File: config.mk
export PLATFORM = asap7
export DESIGN_NAME = i2c_byte_sequencer_flat
export DESIGN_NICKNAME = d
export VERILOG_FILES = /design/src/rtl/i2c_byte_sequencer_pkg.sv /design/src/rtl/i2c_byte_sequencer_if.sv /design/src/rtl/i2c_byte_sequencer_cmd_issue.sv /design/src/rtl/i2c_byte_sequencer.sv /design/src/flat_wrapper.sv
export SDC_FILE = /design/constraint.sdc
export NUM_CORES = 1
export LEC_CHECK = 0
export BUFFER_PORTS_ARGS = -buffer_cell BUFx2_ASAP7_75t_R
export CORE_MARGIN = 2
export CORE_UTILIZATION = 45
export CORNER = BC
export CTS_CLUSTER_DIAMETER = 40
export CTS_CLUSTER_SIZE = 10
export DETAILED_ROUTE_END_ITERATION = 8
export GPL_TIMING_DRIVEN = 1
export PLACE_DENSITY = 0.68
export SYNTH_ARGS = -nofsm -noshare
export SYNTH_HDL_FRONTEND = slang
export SYNTH_SLANG_ARGS = --single-unit
File: constraint.sdc
# times in ps, capacitances in fF
create_clock -name clk -period 300 [get_ports clk]
set_input_delay 30 -clock clk [delete_from_list [all_inputs] [get_ports clk]]
set_output_delay 30 -clock clk [all_outputs]
set_load 10 [all_outputs]
File: src/rtl/i2c_byte_sequencer_pkg.sv
// i2c_seq_pkg: command bits, state encodings and defaults shared by the I2C byte sequencer.
package i2c_seq_pkg;
  localparam int DEF_LEN_W   = 5;
  localparam int DEF_TIMEOUT = 1023;
  localparam int B_START = 0;
  localparam int B_STOP  = 1;
  localparam int B_WRITE = 2;
  localparam int B_READ  = 3;
  localparam int B_ACK   = 4;
  localparam logic [7:0] CMD_START = 8'(1 << B_START);
  localparam logic [7:0] CMD_STOP  = 8'(1 << B_STOP);
  localparam logic [7:0] CMD_WRITE = 8'(1 << B_WRITE);
  localparam logic [7:0] CMD_READ  = 8'(1 << B_READ);
  localparam logic [7:0] CMD_ACK   = 8'(1 << B_ACK);
  localparam logic [2:0] ST_IDLE  = 3'd0;
  localparam logic [2:0] ST_ADDR  = 3'd1;
  localparam logic [2:0] ST_WR    = 3'd2;
  localparam logic [2:0] ST_RD    = 3'd3;
  localparam logic [2:0] ST_STOP  = 3'd4;
  localparam logic [2:0] ST_ABORT = 3'd5;
  localparam logic [2:0] ST_DONE  = 3'd6;
  typedef enum logic [2:0] {
    S_IDLE = ST_IDLE, S_ADDR = ST_ADDR, S_WR = ST_WR, S_RD = ST_RD,
    S_STOP = ST_STOP, S_ABORT = ST_ABORT, S_DONE = ST_DONE
  } state_t;
  typedef enum logic [1:0] {P_IDLE, P_RISE, P_FALL} phase_t;
endpackage

File: src/rtl/i2c_byte_sequencer_if.sv
// i2c_byte_sequencer_if: request/stream side and byte-core side of the sequencer.
interface i2c_byte_sequencer_if import i2c_seq_pkg::*; #(parameter int LEN_W = DEF_LEN_W);
  logic             req_valid, req_ready, req_rw;
  logic [6:0]       req_addr;
  logic [LEN_W-1:0] req_len;
  logic [7:0]       wr_data, rd_data;
  logic             wr_valid, wr_ready, rd_valid, done;
  logic             err_nack, err_al, err_to;
  logic [7:0]       core_cmd, core_din, core_dout;
  logic             core_ena, core_busy, core_ack, core_al;
  modport slave (
    input  req_valid, req_addr, req_rw, req_len, wr_data, wr_valid,
           core_busy, core_ack, core_al, core_dout,
    output req_ready, wr_ready, rd_data, rd_valid, done, err_nack, err_al, err_to,
           core_cmd, core_din, core_ena
  );
  modport master (
    output req_valid, req_addr, req_rw, req_len, wr_data, wr_valid,
           core_busy, core_ack, core_al, core_dout,
    input  req_ready, wr_ready, rd_data, rd_valid, done, err_nack, err_al, err_to,
           core_cmd, core_din, core_ena
  );
endinterface

File: src/rtl/i2c_byte_sequencer_cmd_issue.sv
// i2c_cmd_issue: pulses one core command, times out the busy rise, reports completion on busy fall.
module i2c_cmd_issue import i2c_seq_pkg::*; #(
  parameter int TIMEOUT = DEF_TIMEOUT
) (
  input  logic       clk,
  input  logic       rst_n,
  input  logic       start,
  input  logic [7:0] cmd,
  input  logic       busy,
  input  logic       ack,
  input  logic       al,
  input  logic [7:0] dout,
  output logic [7:0] core_cmd,
  output logic       cmp,
  output logic       cmp_ack,
  output logic       cmp_al,
  output logic [7:0] cmp_dout,
  output logic       to_err
);
  localparam int TW = $clog2(TIMEOUT + 1);
  phase_t        phase;
  logic [TW-1:0] cnt;
  // to_err fires early enough that the consumer's registered flag lands TIMEOUT cycles after the pulse
  always_ff @(posedge clk or negedge rst_n)
    if (!rst_n) begin
      phase    <= P_IDLE;
      cnt      <= '0;
      core_cmd <= '0;
      cmp      <= 1'b0;
      cmp_ack  <= 1'b0;
      cmp_al   <= 1'b0;
      cmp_dout <= '0;
      to_err   <= 1'b0;
    end else begin
      core_cmd <= (phase == P_IDLE && start) ? cmd : 8'h00;
      cmp      <= 1'b0;
      to_err   <= 1'b0;
      case (phase)
        P_IDLE: if (start) begin
          phase <= P_RISE;
          cnt   <= '0;
        end
        P_RISE: if (busy) phase <= P_FALL;
          else if (cnt == TW'(TIMEOUT - 2)) begin
            to_err <= 1'b1;
            phase  <= P_IDLE;
          end else cnt <= cnt + 1'b1;
        P_FALL: if (!busy) begin
          cmp      <= 1'b1;
          cmp_ack  <= ack;
          cmp_al   <= al;
          cmp_dout <= dout;
          phase    <= P_IDLE;
        end
        default: phase <= P_IDLE;
      endcase
    end
endmodule

File: src/rtl/i2c_byte_sequencer.sv
// i2c_byte_sequencer: expands one address/length request into START, data bytes and STOP for the byte core.
module i2c_byte_sequencer import i2c_seq_pkg::*; #(
  parameter int LEN_W   = DEF_LEN_W,
  parameter int TIMEOUT = DEF_TIMEOUT
) (
  input logic clk,
  input logic rst_n,
  i2c_byte_sequencer_if.slave bus
);
  state_t           state;
  logic             pend, rw, start, cmp, c_ack, c_al, to_err;
  logic [7:0]       cmd, c_dout;
  logic [LEN_W-1:0] cnt, cnt_nx;
  assign cnt_nx = cnt - LEN_W'(cnt != '0);
  // pend blocks a new command until the previous one completes or times out
  always_comb begin
    start = !pend && (state == S_IDLE ? bus.req_valid && bus.req_ready :
                      state == S_WR   ? bus.wr_valid :
                      state == S_RD || state == S_STOP);
    cmd   = state == S_IDLE ? (CMD_START | CMD_WRITE) :
            state == S_WR   ? CMD_WRITE :
            state == S_RD   ? (CMD_READ | (cnt != LEN_W'(1) ? CMD_ACK : 8'h00)) : CMD_STOP;
  end
  i2c_cmd_issue #(.TIMEOUT(TIMEOUT)) u_issue (
    .clk(clk), .rst_n(rst_n), .start(start), .cmd(cmd),
    .busy(bus.core_busy), .ack(bus.core_ack), .al(bus.core_al), .dout(bus.core_dout),
    .core_cmd(bus.core_cmd), .cmp(cmp), .cmp_ack(c_ack), .cmp_al(c_al), .cmp_dout(c_dout),
    .to_err(to_err)
  );
  always_ff @(posedge clk or negedge rst_n)
    if (!rst_n) begin
      state         <= S_IDLE;
      pend          <= 1'b0;
      rw            <= 1'b0;
      cnt           <= '0;
      bus.req_ready <= 1'b1;
      bus.core_ena  <= 1'b0;
      bus.core_din  <= '0;
      bus.wr_ready  <= 1'b0;
      bus.rd_valid  <= 1'b0;
      bus.rd_data   <= '0;
      bus.done      <= 1'b0;
      bus.err_nack  <= 1'b0;
      bus.err_al    <= 1'b0;
      bus.err_to    <= 1'b0;
    end else begin
      bus.wr_ready <= 1'b0;
      bus.rd_valid <= 1'b0;
      bus.done     <= 1'b0;
      if (start) pend <= 1'b1;
      if (to_err) begin
        pend       <= 1'b0;
        bus.err_to <= 1'b1;
        bus.done   <= 1'b1;
        state      <= S_DONE;
      end else case (state)
        S_IDLE: if (start) begin
          bus.req_ready <= 1'b0;
          bus.core_ena  <= 1'b1;
          bus.core_din  <= {bus.req_addr, bus.req_rw};
          bus.err_nack  <= 1'b0;
          bus.err_al    <= 1'b0;
          bus.err_to    <= 1'b0;
          cnt           <= bus.req_len;
          rw            <= bus.req_rw;
          state         <= S_ADDR;
        end
        S_ADDR: if (cmp) begin
          pend <= 1'b0;
          if (c_al) begin
            bus.err_al <= 1'b1;
            state      <= S_ABORT;
          end else if (!c_ack) begin
            bus.err_nack <= 1'b1;
            state        <= S_STOP;
          end else state <= cnt == '0 ? S_STOP : rw ? S_RD : S_WR;
        end
        S_WR: begin
          if (start) begin
            bus.wr_ready <= 1'b1;
            bus.core_din <= bus.wr_data;
          end
          if (cmp) begin
            pend <= 1'b0;
            if (c_al) begin
              bus.err_al <= 1'b1;
              state      <= S_ABORT;
            end else if (!c_ack) begin
              bus.err_nack <= 1'b1;
              state        <= S_STOP;
            end else begin
              cnt <= cnt_nx;
              if (cnt_nx == '0) state <= S_STOP;
            end
          end
        end
        S_RD: if (cmp) begin
          pend <= 1'b0;
          if (c_al) begin
            bus.err_al <= 1'b1;
            state      <= S_ABORT;
          end else begin
            bus.rd_data  <= c_dout;
            bus.rd_valid <= 1'b1;
            cnt          <= cnt_nx;
            if (cnt_nx == '0) state <= S_STOP;
          end
        end
        S_STOP: if (cmp) begin
          pend <= 1'b0;
          if (c_al) bus.err_al <= 1'b1;
          bus.done <= 1'b1;
          state    <= S_DONE;
        end
        S_ABORT: begin
          bus.done <= 1'b1;
          state    <= S_DONE;
        end
        S_DONE: begin
          bus.core_ena  <= 1'b0;
          bus.req_ready <= 1'b1;
          state         <= S_IDLE;
        end
        default: state <= S_IDLE;
      endcase
    end
endmodule

File: src/flat_wrapper.sv
// flat-port wrapper written by rule: the top's interface ports become plain ports
module i2c_byte_sequencer_flat import i2c_seq_pkg::*;
#(
  parameter int LEN_W   = DEF_LEN_W,
  parameter int TIMEOUT = DEF_TIMEOUT
)
  (clk, rst_n, bus_req_valid, bus_req_addr, bus_req_rw, bus_req_len, bus_wr_data, bus_wr_valid, bus_core_busy, bus_core_ack, bus_core_al, bus_core_dout, bus_req_ready, bus_wr_ready, bus_rd_data, bus_rd_valid, bus_done, bus_err_nack, bus_err_al, bus_err_to, bus_core_cmd, bus_core_din, bus_core_ena);
  i2c_byte_sequencer_if #(.LEN_W(LEN_W)) bus_i ();
  input logic clk;
  input logic rst_n;
  input wire logic [$bits(bus_i.req_valid)-1:0] bus_req_valid;
  input wire logic [$bits(bus_i.req_addr)-1:0] bus_req_addr;
  input wire logic [$bits(bus_i.req_rw)-1:0] bus_req_rw;
  input wire logic [$bits(bus_i.req_len)-1:0] bus_req_len;
  input wire logic [$bits(bus_i.wr_data)-1:0] bus_wr_data;
  input wire logic [$bits(bus_i.wr_valid)-1:0] bus_wr_valid;
  input wire logic [$bits(bus_i.core_busy)-1:0] bus_core_busy;
  input wire logic [$bits(bus_i.core_ack)-1:0] bus_core_ack;
  input wire logic [$bits(bus_i.core_al)-1:0] bus_core_al;
  input wire logic [$bits(bus_i.core_dout)-1:0] bus_core_dout;
  output wire logic [$bits(bus_i.req_ready)-1:0] bus_req_ready;
  output wire logic [$bits(bus_i.wr_ready)-1:0] bus_wr_ready;
  output wire logic [$bits(bus_i.rd_data)-1:0] bus_rd_data;
  output wire logic [$bits(bus_i.rd_valid)-1:0] bus_rd_valid;
  output wire logic [$bits(bus_i.done)-1:0] bus_done;
  output wire logic [$bits(bus_i.err_nack)-1:0] bus_err_nack;
  output wire logic [$bits(bus_i.err_al)-1:0] bus_err_al;
  output wire logic [$bits(bus_i.err_to)-1:0] bus_err_to;
  output wire logic [$bits(bus_i.core_cmd)-1:0] bus_core_cmd;
  output wire logic [$bits(bus_i.core_din)-1:0] bus_core_din;
  output wire logic [$bits(bus_i.core_ena)-1:0] bus_core_ena;
  assign bus_i.req_valid = bus_req_valid;
  assign bus_i.req_addr = bus_req_addr;
  assign bus_i.req_rw = bus_req_rw;
  assign bus_i.req_len = bus_req_len;
  assign bus_i.wr_data = bus_wr_data;
  assign bus_i.wr_valid = bus_wr_valid;
  assign bus_i.core_busy = bus_core_busy;
  assign bus_i.core_ack = bus_core_ack;
  assign bus_i.core_al = bus_core_al;
  assign bus_i.core_dout = bus_core_dout;
  assign bus_req_ready = bus_i.req_ready;
  assign bus_wr_ready = bus_i.wr_ready;
  assign bus_rd_data = bus_i.rd_data;
  assign bus_rd_valid = bus_i.rd_valid;
  assign bus_done = bus_i.done;
  assign bus_err_nack = bus_i.err_nack;
  assign bus_err_al = bus_i.err_al;
  assign bus_err_to = bus_i.err_to;
  assign bus_core_cmd = bus_i.core_cmd;
  assign bus_core_din = bus_i.core_din;
  assign bus_core_ena = bus_i.core_ena;
  i2c_byte_sequencer #(.LEN_W(LEN_W), .TIMEOUT(TIMEOUT)) u_core (.clk(clk), .rst_n(rst_n), .bus(bus_i));
endmodule
* Yosys cells after proc, flatten, opt, wreduce, memory -nomap -nowiden
Cells that the tools add are included. Widths: inputs -> output; s select.
Word-level totals: input port bits 36, bits in registers 66, word-level logic and storage cells 164, output and inout port bits 32
Operators by class: equal/unequal tests 32, reductions and logical operators 32, bitwise logic cells 3, $add $sub $neg 2, multiplexer cells 73
Operator list (number):
- $mux 8 | 6
- $mux 3 | 13
- $mux 5 | 7
- $mux 1 | 30
- $mux 10 | 3
- $ne 2x2->1 const B | 13
- $pmux 10 s2 | 1
- $ne 3x3->1 const B | 6
- $pmux 3 s6 | 1
- $pmux 8 s2 | 1
- $pmux 5 s3 | 1
- $reduce_bool 2->1 | 7
- $reduce_and 4->1 | 3
- $add 10x1->10 const B | 1
- $eq 10x10->1 const B | 1
- $logic_not 5->1 | 2
- $pmux 1 s2 | 5
- $reduce_and 5->1 | 2
- $eq 3x3->1 const B | 3
- $reduce_and 3->1 | 3
- $mux 2 | 4
- $reduce_and 8->1 | 1
- $eq 3x2->1 const B | 2
- $ne 2x1->1 const B | 3
- 18 further kinds | 23

* Depth between registers and ports, before layout
depth in word-level cells 9, depth in mapped cells 7, gate-level depth less buffers 5

* Cells and area by module
From an unflattened synthesis, not the netlist that was laid out.
Second synthesis, totals: cell total of the unflattened synthesis 381, area total of the unflattened synthesis 52.736 um^2
Modules (own cells, without submodules):
- i2c_byte_sequencer | area each 31.303 um^2, sequential area each 12.889 um^2, instances 1, cells an instance 229
- i2c_cmd_issue | area each 21.433 um^2, sequential area each 12.131 um^2, instances 1, cells an instance 152

* Least setup slack after synthesis
Ideal clock, no wire load.
path kind reg-to-reg, from register u_core.u_issue.cnt[3], to register u_core.u_issue.cnt[8], clock period less this slack 207.0 ps, buffers on the path 1, required time 285.4 ps, arrival time 192.5 ps, cell stages (with the launch flop) 7, library setup time 14.6 ps, path slack 93.0 ps, cells stage by stage DFFASRHQNx1 > OR4x1 > OR5x1 > BUFx3 > OR3x1 > XOR2x2 > AND2x4
Between the ends: longest elaborated chain between the ends 4, elaborated cells on any way between the ends 7, those cells by class add/sub: 1; eq/ne: 2; mux: 3; reduce/logical: 1
Ends and longest elaborated chain:
- start: declaration | RTL line i2c_byte_sequencer_cmd_issue.sv:22 | logic [TW-1:0] cnt;
- start signal: assignment | RTL line i2c_byte_sequencer_cmd_issue.sv:47 | end else cnt <= cnt + 1'b1;
- $add 10x1->10 | RTL line i2c_byte_sequencer_cmd_issue.sv:47
- $mux 10 | RTL line i2c_byte_sequencer_cmd_issue.sv:44 | else if (cnt == TW'(TIMEOUT - 2)) begin
- $mux 10 | RTL line i2c_byte_sequencer_cmd_issue.sv:43 | P_RISE: if (busy) phase <= P_FALL;
- $pmux 10 s2 | RTL line i2c_byte_sequencer_cmd_issue.sv:38 | case (phase)
Parallel ways exist; a longest one is shown, timed or not. The select of a mux whose other input is x is not followed. A chain may end at the register's enable or synchronous reset.

* Final worst setup path
from register u_core.state[1], to register u_core.bus.core_din[6] (netlist name)
Between the ends: longest elaborated chain between the ends 7, elaborated cells on any way between the ends 13, those cells by class eq/ne: 5; mux: 3; reduce/logical: 5
Ends and longest elaborated chain:
- start: declaration | RTL line i2c_byte_sequencer.sv:10 | state_t state;
- start signal: assignment | RTL line i2c_byte_sequencer.sv:76 | end else state <= cnt == '0 ? S_STOP : rw ? S_RD : S_WR;
- $eq 3x2->1 / $eq 3x3->1 (equally long branches) | RTL line i2c_byte_sequencer.sv:19 | state == S_RD || state == S_STOP);
- $logic_or 1x1->1 | RTL line i2c_byte_sequencer.sv:19
- $mux 1 | RTL line i2c_byte_sequencer.sv:18 | state == S_WR ? bus.wr_valid :
- $mux 1 | RTL line i2c_byte_sequencer.sv:17 | start = !pend && (state == S_IDLE ? bus.req_valid && bus.req_ready :
- $logic_and 1x1->1 | RTL line i2c_byte_sequencer.sv:17
- $ne 2x2->1 (no source line)
- $reduce_and 4->1 (no source line)
Parallel ways exist; a longest one is shown, timed or not.

==> metrics.sh <==
RESULT_OF_THE_RUN='completed'
CLOCK_TRANSITION_AT_PATH_REGS_PS=24
VIAS_PER_CELL=6.21
SYNTH-SEQ-CELLS=63
DIE_Y_MICRONS=14.4
MAX_STAGE_DELAY_PS=65
IO-PIN-COUNT=68
VDD_DROP_MAX_uV=10300
COUNT_OF_INSERTED_ANTENNA_DIODE_CELLS=0
WL_MICRONS=957
CRIT_SLOWEST_CELL='AO32x1'
CTS-HTREE-LEVELS=3
ASYNCSETRESETFLOPFRACSYNTH_PCT=100
ROUTED-VIA-COUNT=3419
FINAL_PERIOD_MINUS_WORST_SETUP_SLACK_PS=244
CLOCK_SKEW_PS=4.18
DRIVE_ABOVE_1_SHARE_PCT=32.7
YOSYS.CELL_COUNT.TOP_TYPE='DFFASRHQNx1'
WIRE_LENGTH_OF_THE_FIRST_GLOBAL_ROUTING_PASS_MM=1.56
SWITCHING_SHARE_PCT=44.4
YOSYS_WARNINGS=1
R2R-START='u_core.state[1]'
PLACEABLECOREAREA_SQ_UM=103
CTS_INSERTED_BUFFERS=9
REPORT.FINAL.SLEW_VIOL_COUNT=0
TERMINATION_OF_THE_WORST_SETUP_PATH='u_core.bus.core_din[6]'
SHARE_OF_POWER_BURNED_IN_THE_CLOCK_NETWORK_PCT=13.2
SEQPWRFRAC_PCT=33.7
CHIPWIDTH_MICRONS=14.4
MAPPED_AVG_CELL_AREA_SQ_UM=0.143
FINAL.PERIOD_UTILIZATION_PCT=81.3
TIMING.SLEW.HEADROOM_PCT=49.2
PORT-BUFFER-COUNT=64
GRT_MAX_DEGREE=46
SYNTHESIS_TO_FINISH_AREA_GROWTH_PCT=21.7
FINAL-SETUP-VIOL-COUNT=0
GLOBAL_ROUTE.USAGE.TOTAL_PCT=5.71
ANTENNA_LEFT=0
PLACEMENTROWS=37
MEASURED_SLEW_AT_THE_WORST_SLEW_CHECK_PIN_PS=162
SYNTH_TOP_AREA_CELL='DFFASRHQNx1'
GR-TOTAL-OVERFLOW=0
SETUP.WORST_PATH.START_CLASS='flop'
CRITICAL_PATH_PEAK_FANOUT=20
POWER_LEAKAGE_nW=27.3
INTERNAL_POWER_mW=0.936
DETAILED_PLACE_HPWL_MICRONS=728
RR_ENDPOINT='u_core.bus.core_din[6]'
TIMING.REG2REG.SETUP_SLACK_PS=56
CP_DATA_ARRIVAL_TIME_PS=276
CRITPATHLAUNCH='u_core.state[1]'
P_COMB_SHARE_PCT=53.1
DRC=0
DRTITER0DRC=93
POST_CTS_GATE_RESIZE_COUNT=0
DIE_AREA_SQ_UM=207
FIRST_GLOBAL_VIAS=3193
CTS.PATH.MAX_BUFFERS=2
SYNTH_CELL_TYPES=36
UNREPAIRED_SETUP_ENDPOINTS_AFTER_GLOBAL_ROUTING='false'
FINAL_HOLD_VIOL_COUNT=0
CRITICAL_PATH_REQUIRED_PS=332
POST_LAYOUT_NONFILLER_INSTANCES=551
DRT_PASS_1_ITERS=4
SYNTHCELLS=341
GP_CONGESTION=0.593
MAPPEDNETLISTAREA_SQ_UM=48.6
TRITONCTS_CLOCK_TREE='done'
INITIAL_CORE_UTIL_PCT=47.2
SYNTH_TOP_CELLS_BY_COUNT='63 x DFFASRHQNx1, 50 x INVx1, 32 x AO21x1, 32 x OA21x2, 19 x NAND2x1'
DRT-WIRELENGTH-PER-CELL_MICRONS=1.74
CRIT_TYPE='flop to flop'
FF2FF_PATH_DEPTH=4
TIMING.CRITICAL_PATH.CELLS='INVx1, AO32x1, NAND2x1, OA21x2'
NETLIST.AREA_LEADER.SHARE_PCT=49.1
SYNTH_FF_TYPE='DFFASRHQNx1'
CLK_ROOT_BUFFER_CELL='BUFx2'
WORSTSKEWPAIRLATENCY_PS=46
FMAX_GHz=4.10
FIN_NETS=510
SYNTH-SEQ-AREA-SHARE_PCT=49.1
MIN_PATH_TYPE='input pin to async pin'
NUMCLOCKSINKS=63
SETUP-TNS-FINAL_PS=0
NETLIST_TOP_CELLS_AREA='DFFASRHQNx1 49%, OA21x2 6.7%, AO21x1 5.8%'
P_SW_mW=0.747
NUMBER_OF_PLACED_INSTANCES_WITH_TAPS_INCLUDED=525
SETUP.WORST_PATH.END_CLASS='flop'
DRV_CAP=0
POWER_PER_UNIT_OF_STANDARD_CELL_AREA_nW_PER_UM2=28500
==> sequential cells by signal (all words and copies together) (netlist names), 2 cells and up <==
name and count:
u_core.state 3, u_core.u_issue.cnt 10, u_core.cnt 5, u_core.u_issue.core_cmd 5, u_core.bus.rd_data 8, u_core.u_issue.phase 2
u_core.u_issue.cmp_dout 8, u_core.bus.core_din 8
==> how the worst min path moves through the flow <==
| stage | startpoint | to | slack, ps | cells after the start |
|---|---|---|---|---|
| finish | rst_n | u_core.u_issue.cnt[1] | 3 | 1 |
| global route | bus_core_dout[3] | u_core.u_issue.cmp_dout[3] | 2 | 3 |
| CTS | bus_core_dout[5] | u_core.u_issue.cmp_dout[5] | 4 | 3 |
| detailed placement | u_core.u_issue.cnt[4] | u_core.u_issue.cnt[4] | 43 | 1 |
| global placement | u_core.u_issue.cnt[4] | u_core.u_issue.cnt[4] | 43 | 1 |
| floorplan | rst_n | u_core.bus.req_ready | 4 | 0 |
==> cells in the final DEF (no fill, tap or decap), drive strengths merged <==
| cell | synthesis | layout |
|---|---|---|
| AO22 | 3 | 3 |
| XNOR2 | 3 | 3 |
| TIEHI | 1 | 63 |
| OAI21 | 8 | 8 |
| XOR2 | 2 | 2 |
| AOI22 | 2 | 2 |
| AOI211 | 2 | 2 |
| INV | 51 | 53 |
| AO21 | 32 | 32 |
| AO221 | 2 | 2 |
| DFFASRHQN | 63 | 63 |
| AOI21 | 4 | 4 |
| NAND3 | 2 | 2 |
| AO32 | 5 | 5 |
| OR5 | 2 | 2 |
| NAND2 | 19 | 19 |
| OAI22 | 2 | 2 |
| AND5 | 1 | 1 |
| OR3 | 15 | 15 |
| MAJ | 2 | 2 |
| OA211 | 5 | 5 |
| OA21 | 32 | 32 |
| AO31 | 1 | 1 |
| OR2 | 3 | 3 |
| AND4 | 5 | 5 |
| TIELO | 1 | 3 |
| AND2 | 12 | 12 |
| BUF | 22 | 92 |
| OR4 | 5 | 5 |
| NOR2 | 18 | 18 |
| AND3 | 16 | 16 |
==> worst max-delay path, delay by kind of cell (launching register included) <==
| kind | cells | cell delay [ps] |
|---|---|---|
| buf+inv | 1 | 29 |
| flops | 1 | 57 |
| simple gates | 1 | 49 |
| compound gates | 2 | 91 |
==> stage by stage <==
step                total power, mW  area [sq um]  hold slack (ps)  utilization, %  worst slack [ps]
finish                         1.68          59.1             2.69            57.4              56.0
global route                   1.75          59.1             2.32            57.4              47.5
CTS                            1.69          59.1             4.48            57.4              60.9
detailed placement             1.47          56.8             43.4            55.1              64.7
global placement               1.46          56.8             43.0            55.1              70.0
floorplan                      1.36          51.4             4.21               -              93.0
==> layout make-up <==
cell class | instances | area, sq um
Clock inverter | 2 | 0.146
Timing Repair Buffer | 80 | 5.89
Inverter | 51 | 2.25
Tie cell | 66 | 2.89
Sequential cell | 63 | 23.9
Multi-Input combinational cell | 203 | 20.6
Clock buffer | 12 | 1.36
Tap cell | 74 | 2.16
Fill cell | 576 | 43.9
==> power by group through the flow <==
stage	sequential (mW)	combinational, mW	clock (mW)
CTS	0.568	0.897	0.224
finish	0.568	0.894	0.222
detailed placement	0.578	0.891	0
global route	0.578	0.935	0.235
global placement	0.575	0.884	0
floorplan	0.554	0.804	0
==> what timing repair did <==
| item | in CTS | in global routing |
|---|---|---|
| setup buffers | 0 | 0 |
| endpoints found under the hold margin | 12 | 0 |
| hold buffers | 12 | 0 |
==> cell families after synthesis <==
group | count (synthesis) | share of synthesized area (%)
compound gates | 98 | 21.6
xor+xnor | 5 | 1.65
fa+ha+maj | 2 | 0.540
buf+inv | 73 | 8.37
flops | 63 | 49.1
other cells | 2 | 0.180
simple gates | 98 | 18.6
==> per-layer routing <==
layer	global-route usage, %	wire [microns]
M6	0	0
M2	13.1	385
M3	10.3	439
M5	2.80	53
M7	0	0
M4	2.05	78
Power figures use the tool's default switching activity.
